## src/rtl/cic_pkg.sv

```systemverilog
// Shared CIC definitions: rate decode, bit-growth constant and the legal interpolation factors.
package cic_pkg;

    localparam int unsigned GROWTH_PER_STAGE = 5;
    localparam int unsigned R_W              = 5;
    localparam int unsigned LOG2R_W          = 3;
    localparam int unsigned N_LEGAL_R        = 5;

    // Element [k] holds the legal factor 2**k.
    localparam logic [N_LEGAL_R-1:0][R_W-1:0] LEGAL_R = {5'd16, 5'd8, 5'd4, 5'd2, 5'd1};

    typedef struct packed {
        logic [R_W-1:0]     r_eff;
        logic [LOG2R_W-1:0] log2r;
    } r_dec_t;

    // Any factor outside the legal list decodes as R=1.
    function automatic r_dec_t decode_r(input logic [R_W-1:0] r);
        r_dec_t d;
        d.r_eff = R_W'(1);
        d.log2r = '0;
        case (r)
            LEGAL_R[0]: begin d.r_eff = LEGAL_R[0]; d.log2r = LOG2R_W'(0); end
            LEGAL_R[1]: begin d.r_eff = LEGAL_R[1]; d.log2r = LOG2R_W'(1); end
            LEGAL_R[2]: begin d.r_eff = LEGAL_R[2]; d.log2r = LOG2R_W'(2); end
            LEGAL_R[3]: begin d.r_eff = LEGAL_R[3]; d.log2r = LOG2R_W'(3); end
            LEGAL_R[4]: begin d.r_eff = LEGAL_R[4]; d.log2r = LOG2R_W'(4); end
            default: ;
        endcase
        return d;
    endfunction

endpackage

```

## src/rtl/cic_integ.sv

```systemverilog
// CIC integrator stage: modulo-2^W accumulator advanced only when enabled.
module cic_integ
    import cic_pkg::*;
#(
    parameter int unsigned W = 21
) (
    input  logic                clk,
    input  logic                rst_n,
    input  logic                i_en,
    input  logic signed [W-1:0] i_din,
    output logic signed [W-1:0] o_acc
);

    logic signed [W-1:0] r_acc;

    always_ff @(posedge clk or negedge rst_n) begin
        if (!rst_n) begin
            r_acc <= '0;
        end else if (i_en) begin
            r_acc <= r_acc + i_din;
        end
    end

    assign o_acc = r_acc;

endmodule

```

## src/rtl/cic_interpolator.sv

```systemverilog
// CIC interpolator: low-rate combs, zero-stuffing upsampler, 6 MHz integrators,
// rounded and saturated output, all on the 18 MHz clock.
module cic_interpolator
    import cic_pkg::*;
#(
    parameter int unsigned DATA_WIDTH = 16,
    parameter int unsigned Q          = 1,
    parameter int unsigned N          = 1
) (
    input  logic                         clk,
    input  logic                         rst_n,
    input  logic [4:0]                   R,
    input  logic signed [DATA_WIDTH-1:0] x_in,
    output logic                         in_req,
    output logic signed [DATA_WIDTH-1:0] x_out,
    output logic                         out_valid
);

    localparam int unsigned ACC_W  = DATA_WIDTH + GROWTH_PER_STAGE * Q;
    localparam int unsigned LOG2N  = $clog2(N);
    localparam int unsigned SH_W   = 5;
    localparam int unsigned TICK_W = 2;

    localparam logic signed [ACC_W-1:0] SAT_MAX = ACC_W'((64'd1 << (DATA_WIDTH - 1)) - 64'd1);
    localparam logic signed [ACC_W-1:0] SAT_MIN = ~SAT_MAX;

    logic [TICK_W-1:0]             r_tick_cnt;
    logic [R_W-1:0]                r_phase;
    logic                          r_in_req;
    logic                          r_out_valid;
    logic signed [DATA_WIDTH-1:0]  r_x_out;
    logic signed [ACC_W-1:0]       r_x;

    logic                          w_tick;
    logic                          w_inject;
    r_dec_t                        w_dec;
    logic [SH_W-1:0]               w_sh;
    logic signed [ACC_W-1:0]       w_stage [Q+1];
    logic signed [ACC_W-1:0]       w_up;
    logic signed [ACC_W-1:0]       w_int [Q];
    logic signed [ACC_W-1:0]       w_round;
    logic signed [ACC_W-1:0]       w_sum;
    logic signed [ACC_W-1:0]       w_v;
    logic signed [DATA_WIDTH-1:0]  w_sat;

    assign w_dec    = decode_r(R);
    assign w_tick   = (r_tick_cnt == TICK_W'(2));
    assign w_inject = w_tick && (r_phase == '0);

    // Divide-by-3 tick and phase counter; a shrunken R wraps the phase on the next tick.
    always_ff @(posedge clk or negedge rst_n) begin
        if (!rst_n) begin
            r_tick_cnt <= '0;
            r_phase    <= '0;
        end else begin
            r_tick_cnt <= w_tick ? '0 : r_tick_cnt + TICK_W'(1);
            if (w_tick) begin
                if (r_phase >= (w_dec.r_eff - R_W'(1))) begin
                    r_phase <= '0;
                end else begin
                    r_phase <= r_phase + R_W'(1);
                end
            end
        end
    end

    // x_in is captured during the cycle in_req is visible, after the combs were sampled.
    always_ff @(posedge clk or negedge rst_n) begin
        if (!rst_n) begin
            r_x <= '0;
        end else if (r_in_req) begin
            r_x <= ACC_W'(x_in);
        end
    end

    assign w_stage[0] = r_x;

    for (genvar gi = 0; gi < Q; gi++) begin : g_comb
        for (genvar gk = 0; gk < N; gk++) begin : g_tap
            logic signed [ACC_W-1:0] r_q;
            if (gk == 0) begin : g_head
                always_ff @(posedge clk or negedge rst_n) begin
                    if (!rst_n) begin
                        r_q <= '0;
                    end else if (r_in_req) begin
                        r_q <= w_stage[gi];
                    end
                end
            end else begin : g_shift
                always_ff @(posedge clk or negedge rst_n) begin
                    if (!rst_n) begin
                        r_q <= '0;
                    end else if (r_in_req) begin
                        r_q <= g_tap[gk-1].r_q;
                    end
                end
            end
        end
        assign w_stage[gi+1] = w_stage[gi] - g_tap[N-1].r_q;
    end

    assign w_up = w_inject ? w_stage[Q] : '0;

    for (genvar gi = 0; gi < Q; gi++) begin : g_integ
        logic signed [ACC_W-1:0] w_din;
        if (gi == 0) begin : g_first
            assign w_din = w_up;
        end else begin : g_chain
            assign w_din = w_int[gi-1];
        end
        cic_integ #(.W(ACC_W)) u_integ (
            .clk   (clk),
            .rst_n (rst_n),
            .i_en  (w_tick),
            .i_din (w_din),
            .o_acc (w_int[gi])
        );
    end

    // Normalise by (R*N)^Q / R with round-half-up, then clip to the output range.
    assign w_sh    = SH_W'((Q - 1) * w_dec.log2r + Q * LOG2N);
    assign w_round = (w_sh == '0) ? '0 : (ACC_W'(1) <<< (w_sh - SH_W'(1)));
    assign w_sum   = w_int[Q-1] + w_round;
    assign w_v     = w_sum >>> w_sh;

    always_comb begin
        w_sat = DATA_WIDTH'(w_v);
        if (w_v > SAT_MAX) begin
            w_sat = DATA_WIDTH'(SAT_MAX);
        end else if (w_v < SAT_MIN) begin
            w_sat = DATA_WIDTH'(SAT_MIN);
        end
    end

    always_ff @(posedge clk or negedge rst_n) begin
        if (!rst_n) begin
            r_in_req    <= 1'b0;
            r_out_valid <= 1'b0;
            r_x_out     <= '0;
        end else begin
            r_in_req    <= w_inject;
            r_out_valid <= w_tick;
            if (w_tick) begin
                r_x_out <= w_sat;
            end
        end
    end

    assign in_req    = r_in_req;
    assign out_valid = r_out_valid;
    assign x_out     = r_x_out;

endmodule

```

## config.mk

```make
export PLATFORM = ihp-sg13g2
export DESIGN_NAME = cic_interpolator
export DESIGN_NICKNAME = d
export VERILOG_FILES = /design/src/rtl/cic_pkg.sv /design/src/rtl/cic_integ.sv /design/src/rtl/cic_interpolator.sv
export SDC_FILE = /design/constraint.sdc
export NUM_CORES = 1
export LEC_CHECK = 0
export CORE_MARGIN = 20
export CORE_UTILIZATION = 63
export CTS_CLUSTER_SIZE = 7
export DETAILED_ROUTE_END_ITERATION = 6
export DONT_BUFFER_PORTS = 1
export PLACE_DENSITY = 0.82
export SLEW_MARGIN = 20
export SYNTH_ARGS = -nofsm -noshare
export SYNTH_HDL_FRONTEND = slang
export SYNTH_SLANG_ARGS = --single-unit
```

## constraint.sdc

```tcl
create_clock -name clk -period 2.7 [get_ports clk]
set_input_delay 0.27 -clock clk [delete_from_list [all_inputs] [get_ports clk]]
set_output_delay 0.27 -clock clk [all_outputs]
set_load 0.02 [all_outputs]
```

==> results.txt, run 1 <==
Final cell utilization of the core: 0.708. The mean instance size in the synthesized netlist came out at 15.4 sq um. The share of final-layout standard cells stronger than drive strength 1 came out at 0.0657.

The worst setup path is launched from a register. Entering global routing, the biggest net connects 78 pins. The final-stage net count came out at 646. The maximum buffer depth of the clock tree was 2. The region available for standard cell placement spans 13500 sq um. The die span in y was 159 um. The number of max-fanout violations in the final report came out at 1. The run gives 433 um as the Metal4 routed wirelength. IR analysis of the VDD net gives a maximum drop of 4.66 mV.

For this design the static power due to leakage is 301 nW. The starting utilization of the core area came out at 0.666. The signal on the critical path passes through nor2b_2 > a221oi_1 > a22oi_1 > buf_1 > a21o_1 > a221oi_1 > mux2_1 > buf_1 > a22oi_1 > and4_2 > or4_2 > a22oi_1 > a22oi_1 > o21ai_1 > buf_2 > mux2_1 > xnor2_1. Across the routed clock network, the largest skew measured is 8.13 ps. The top cell type's share of synthesized area was 0.419. The most area-hungry cell type in the Yosys netlist was sg13g2_dfrbpq_1.

The pre-antenna-repair detailed-routing pass consisted of 4 iterations. The post-synthesis register bit count came out at 77. Clock tree root driver cell: sg13g2_buf_4. The number of top-level design ports came out at 41. Maximum cell stage delay along the critical path: 220 ps.

Final weighted congestion in routability-driven placement: 0.533. After detailed routing, the wire length on Metal2 is 7750 um. The layout has 626 filler cells. Power per cell area: 396 nW/um^2.

The total overflow reported by the global router was 0; the number of synthesis warnings was 1. The netlist uses 38 different library cells. Sorting the synthesized cells by area gives the leading types as sg13g2_dfrbpq_1 42%, sg13g2_mux2_1 6.7%, sg13g2_xnor2_1 6.3%, sg13g2_nand2_1 5.2%, sg13g2_o21ai_1 5.1%. Max-cap violations in this run came to 0. The proportion of synthesized chip area in sequential cells is 0.419. Count of final hold-check violations: 0.

The flow ran to the end, but the final reports show violations. The critical-path cell with the highest stage delay is sg13g2_a22oi_1. After legalization and detailed placement, the total HPWL measured 10800 um. The average via count per standard cell is 6.66. Buffers inserted during clock tree synthesis total 17. The tools report the wire length of the first global-routing pass as 23100 um.

The worst hold path class was in2async. The worst setup path is captured at a register. Setup repair after global routing could not meet its margin everywhere. After technology mapping, the gate count stands at 583. Primary flip-flop cell chosen by synthesis mapping: sg13g2_dfrbpq_1. The global-route total usage across every layer is 0.0758, and the width of the chip is 159 um. The mapped netlist covers 9000 sq um. The total inserted antenna cells is 0. By instance count, the cell type seen most on the critical path is sg13g2_a22oi_1. The tools report the relative slew slack as 0.867. The vias after detailed routing is 4155.

The checks that failed: max-fanout violations. Setup violations remaining at the end of the flow were counted as 0. The clock transition at the registers of the reported paths is 40 ps, and the depth of the CTS H-tree is 4. From synthesis to final layout, the design area changed by 6.21%.

Number of buffers added on ports: 0. The endpoint arrival time on the critical path was 2900 ps. The routed length on Metal3 is 6410 um. Remaining antenna violation count after routing: 0. Initial antenna violation count: 0. The max-slew violation count came out at 0.

For this run, the top clock speed supported by timing is 372 MHz. The run gives 3957 as the via count of the first global-routing pass. The tools report the count of clock tree sinks as 77. The smallest clock period supported by the final layout is computed as 2690 ps.

The later pin in the worst-skew pair is clocked with a latency of 340 ps. Synthesis produced a netlist with a net count of 606. The power after layout was 0.00379 W; the detail-routed net length per standard cell was 23.4 um. For the number of DRC violations after detailed routing, the log shows 0. The initialized floorplan defines 30 standard-cell rows. The top cell types in the final layout, fill and taps aside, are 75 x sg13g2_dfrbpq_1, 65 x sg13g2_nand2_1, 51 x sg13g2_o21ai_1. The overall routed net length is 14600 um. TritonCTS built the clock tree. For the pin with the worst max-slew slack, the measured transition is 333 ps.

Final worst-path cycle share: 0.994. In this run the worst path has a maximum fanout of 5. Data on the critical path is required at its endpoint by 2910 ps.

For the first-iteration detailed-routing DRC count, the log shows 298. The most frequent standard cell in the layout excluding fill and tap cells was sg13g2_dfrbpq_1. The worst setup path is of the reg2reg kind. The die covers 25400 sq um. The well-tap cell count is 0.
## kinds of logic after synthesis
| group | after synthesis | synth area share |
|---|---|---|
| AO/OA/AOI/OAI | 110 | 0.127 |
| flip-flops | 77 | 0.419 |
| XOR/XNOR | 48 | 0.0775 |
| AND/OR/NAND/NOR | 253 | 0.252 |
| buffers and inverters | 60 | 0.0528 |
| multiplexers | 35 | 0.0710 |
## registers in the layout, indices dropped and copies added (netlist names)
name and count:
in_req 1, out_valid 1, g_integ.u_integ.o_acc 21, r_phase 4, r_x 16, g_comb.g_tap.r_q 16
x_out 16, r_tick_cnt 2
## synthesized netlist by cell type, types with 15 or more instances
| cell | instances |
|---|---|
| sg13g2_buf_1 | 20 |
| sg13g2_nand2b_1 | 23 |
| sg13g2_a21oi_1 | 22 |
| sg13g2_nor2_1 | 44 |
| sg13g2_nor3_1 | 15 |
| sg13g2_nor2b_1 | 15 |
| sg13g2_nand2_1 | 65 |
| sg13g2_o21ai_1 | 51 |
| sg13g2_mux2_1 | 33 |
| sg13g2_nand3_1 | 17 |
| sg13g2_inv_1 | 24 |
| sg13g2_xnor2_1 | 39 |
| sg13g2_dfrbpq_1 | 77 |
| sg13g2_a221oi_1 | 15 |
## report_power, final
group          switching (W)  internal (W)
registers           0.000274       0.00197
clock network       0.000302      0.000450
logic               0.000428      0.000364
## critical path: cells and delay by family (launching register included)
kind | cells | cell delay, ps
AO/OA/AOI/OAI | 8 | 1170
AND/OR/NAND/NOR | 3 | 430
multiplexers | 2 | 360
buffers and inverters | 3 | 330
flip-flops | 1 | 190
XOR/XNOR | 1 | 100
## stage by stage
step	TNS [ps]	hold slack (ps)	instances	cell area, sq um	setup WS, ps
2_1_floorplan	0	234	583	9000	333
3_3_place_gp	0	243	578	8880	57.2
3_5_place_dp	-425	253	578	8880	-127
4_1_cts	0	16.4	600	9300	10.1
5_1_grt	-384	10.2	624	9550	-112
6_report	0	36.6	624	9550	14.9
## worst paths after layout
kind,end,cells after the start,start,slack (ps)
min in group clk,r_x[1],2,x_in[1],40
setup reg to reg,g_integ[0].u_integ.o_acc[18],17,g_comb[0].g_tap[0].r_q[0],10
max in group asynchronous,x_out[1],0,rst_n,2610
hold reg to reg,r_tick_cnt[0],1,r_tick_cnt[0],260
setup / recovery,g_integ[0].u_integ.o_acc[18],17,g_comb[0].g_tap[0].r_q[0],10
hold / removal,r_x[13],0,rst_n,40
## cell type report
| type | count | area (sq um) | area share |
|---|---|---|---|
| clock buffer | 17 | 392 | 0.0410 |
| clock inverter | 3 | 16.3 | 0.00171 |
| sequential | 77 | 3780 | 0.395 |
| multi-input combinational | 446 | 4790 | 0.502 |
| inverter | 26 | 147 | 0.0154 |
| timing repair buffer | 55 | 430 | 0.0450 |
## per-layer routing
layer | vias to the layer above | share of wire | GRT usage
Metal5 | - | 0.00027 | 0
Metal4 | 2 | 0.030 | 0
Metal3 | 103 | 0.44 | 0.122
Metal2 | 1910 | 0.53 | 0.189
Metal1 | 2140 | - | -
## repair_timing
action / in CTS / in global routing
pin swaps: 1 / 15
setup buffers: 2 / 23
gates resized for setup: 0 / 12
endpoints found under the hold margin: 0 / 1
endpoints found under the setup margin: 5 / 8
hold buffers: 0 / 1
Note: power is estimated with default switching activity, not from simulation.
==> run 2: changes to the inputs <==
Settings changed: CORE_UTILIZATION 63 to 65, PLACE_DENSITY 0.82 to 0.84.
Clock period 2.7 ns to 3.3 ns, I/O delays scaled along.
==> run 2 against run 1 <==
Against the previous run: the run still ends with max-fanout violations unresolved; maximum frequency shrank 9.4%; global-route usage grew 0.24 points; wire length shrank 5.7%; critical endpoint is now g_integ[0].u_integ.o_acc[19]; sequential power shrank 18%; non-clock buffer count shrank 35; via count shrank 4.3%.
==> results.txt, run 2 (same netlist as run 1, synthesis figures left out) <==
Counting the buffers created by CTS gives 17. The final number of setup-violating endpoints was 0. Setup repair after global routing left no endpoint under its margin.

The number of buffers added on ports was 0; the largest net degree at the start of global routing was 78. The run gives 5.10 mV as the peak ir drop on the vdd network. Die area: 24900 sq um. The flow ran to the end, but the final reports show violations.

In this run the remaining antenna-violating nets after routing total 0. Worst-margin pin slew: 379 ps. The number of setup buffers added after CTS is 0. The tools report the depth of the CTS H-tree as 4.

The worst hold path class is in2async. The vias after detailed routing is 3978. Overall power consumption after layout is estimated at 0.00306 W. For this run the aggregate overflow at the end of global routing stands at 0.

The category of the critical setup timing path is reg2reg. From synthesis to final layout, the design area changed by 2.48%. The logs give 0 for the number of max-cap violations and 603 for the number of fill cells in the layout. The width of the chip works out to 158 um. The logs give 337 MHz for the highest achievable clock rate and 22600 um for the wire length of the first global-routing pass. For this run, the post-layout net count is 611. Share of final-layout standard cells stronger than drive strength 1: 0.0492.

The required time at the endpoint of the critical path is 3510 ps, and the average via count per standard cell is 6.75. The run gives 2 as the maximum buffer depth of the clock tree. The clock reaches the later pin of the worst-skew pair after 330 ps. For this run, design rule violations remaining after detail routing come to 0.

The power per cell area works out to 332 nW/um^2. The checks that failed: max-fanout violations. Count of final hold-check violations: 0.

TritonCTS built the clock tree. The multi-input combinational cells in the finished layout cover a total of 4750 sq um. The starting utilization of the core area came out at 0.677.

The library cells used most frequently in the layout, excluding fill and tap cells, are 77 x sg13g2_dfrbpq_1, 65 x sg13g2_nand2_1, 51 x sg13g2_o21ai_1. Across the routed clock network, the largest skew measured is 4.82 ps. Pin placement for this block handled 41 I/O pins. Routability-driven placement finished with a final weighted congestion of 0.494. The area of the placeable core came out at 13300 sq um.

The first detailed-routing pass ran for 4 iterations. Detailed placement ended at an HPWL of 10400 um. The total negative setup slack was 0 ps; the die span in y was 158 um.

The global-route total usage across every layer was 0.0781. The register with the most flip-flops in the layout has 21 of them. The number of max-fanout violations in the final report came out at 1.

Clock-pin slew was measured on the worst setup and hold paths at 40 ps. The final worst-path cycle share was 0.898; the count of standard-cell rows was 30. The clock tree root driver cell is sg13g2_buf_4.

The via count of the first global-routing pass is 3872, and the first-iteration detailed-routing DRC count is 300. The flow inserted 0 tap cells. Most frequent standard cell in the layout excluding fill and tap cells: sg13g2_dfrbpq_1. The repair_antennas step left the layout with diodes totalling 0. Summing all flip-flop and latch instances after layout gives 3770 sq um.

For this block, the routed nets add up to 13800 um of wire. The initial antenna violation count was 0; the detail-routed net length per standard cell was 23.4 um. The largest fanout on the critical path came out at 6. The tools report the critical path startpoint category as a register. STA classifies the critical path endpoint as a register.

The tools report the max-slew violation count as 0. The tools report the cell leakage power as 313 nW. The number of hold buffers added after CTS was 0. The count of instances resized after the clock tree is built was 0; the shortest period the worst path allows was 2960 ps. The tree built by TritonCTS fans out to 77 sinks. At the worst endpoint, the arrival time is 3170 ps.

The run gives 0.849 as the relative slew slack.
==> run 2: changes by cell type in the layout (fill, tap and decap cells not counted), moves of 2 or more <==
cell,delta
sg13g2_buf_1,-30
sg13g2_buf_2,-3
sg13g2_nor4_1,+3
sg13g2_nor4_2,-3
sg13g2_dfrbpq_1,+2
sg13g2_dfrbpq_2,-2
==> run 2: power breakdown <==
| part | switching (W) | internal, W |
|---|---|---|
| sequential | 0.000221 | 0.00161 |
| combinational | 0.000333 | 0.000283 |
| clock | 0.000245 | 0.000368 |
| total | 0.000799 | 0.00226 |
==> run 2: layout make-up <==
cell class	count	area share
timing repair buffer	20	0.0157
clock inverter	3	0.00177
inverter	26	0.0157
sequential	77	0.409
clock buffer	17	0.0425
multi-input combinational	446	0.515
==> run 2: per-layer routing <==
layer / routed length (um) / track usage / vias up / share of wire
Metal4: 570 / 0 / 0 / 0.041
Metal1: - / - / 2069 / -
Metal5: 0 / 0 / - / 0
Metal2: 7120 / 0.197 / 1781 / 0.52
Metal3: 6080 / 0.124 / 128 / 0.44
==> run 2: worst max-delay path, cell delays in order (launching register included) <==
cell and delay [ps]:
sg13g2_dfrbpq_1 210, sg13g2_nor2b_2 120, sg13g2_a221oi_1 200, sg13g2_a22oi_1 280, sg13g2_a21o_1 170, sg13g2_a221oi_1 280
sg13g2_mux2_1 240, sg13g2_a22oi_1 90, sg13g2_and4_2 120, sg13g2_or4_2 230, sg13g2_a22oi_1 120, sg13g2_a22oi_1 100
sg13g2_o21ai_1 330, sg13g2_mux2_1 250, sg13g2_xnor2_1 100
==> run 2: path summary, 6_finish.rpt <==
check	from	to	slack, ps	depth (start not counted)
max	g_comb[0].g_tap[0].r_q[0]	g_integ[0].u_integ.o_acc[19]	340	14
max reg2reg	g_comb[0].g_tap[0].r_q[0]	g_integ[0].u_integ.o_acc[19]	340	14
min	rst_n	r_x[12]	100	0
min in group clk	x_in[14]	r_x[14]	100	2
max in group asynchronous	rst_n	x_out[2]	3140	0
min reg2reg	r_tick_cnt[1]	r_tick_cnt[1]	260	1
==> run 2: stage by stage <==
| step | setup WS, ps | instances | instance area, sq um | utilization | hold slack (ps) |
|---|---|---|---|---|---|
| 2_1_floorplan | 933 | 583 | 9000 | - | 234 |
| 3_3_place_gp | 551 | 569 | 8810 | 0.663 | 243 |
| 3_5_place_dp | 415 | 569 | 8810 | 0.663 | 255 |
| 4_1_cts | 395 | 589 | 9220 | 0.694 | 75.2 |
| 5_1_grt | 125 | 589 | 9220 | 0.694 | 63.3 |
| 6_report | 337 | 589 | 9220 | 0.694 | 95.7 |
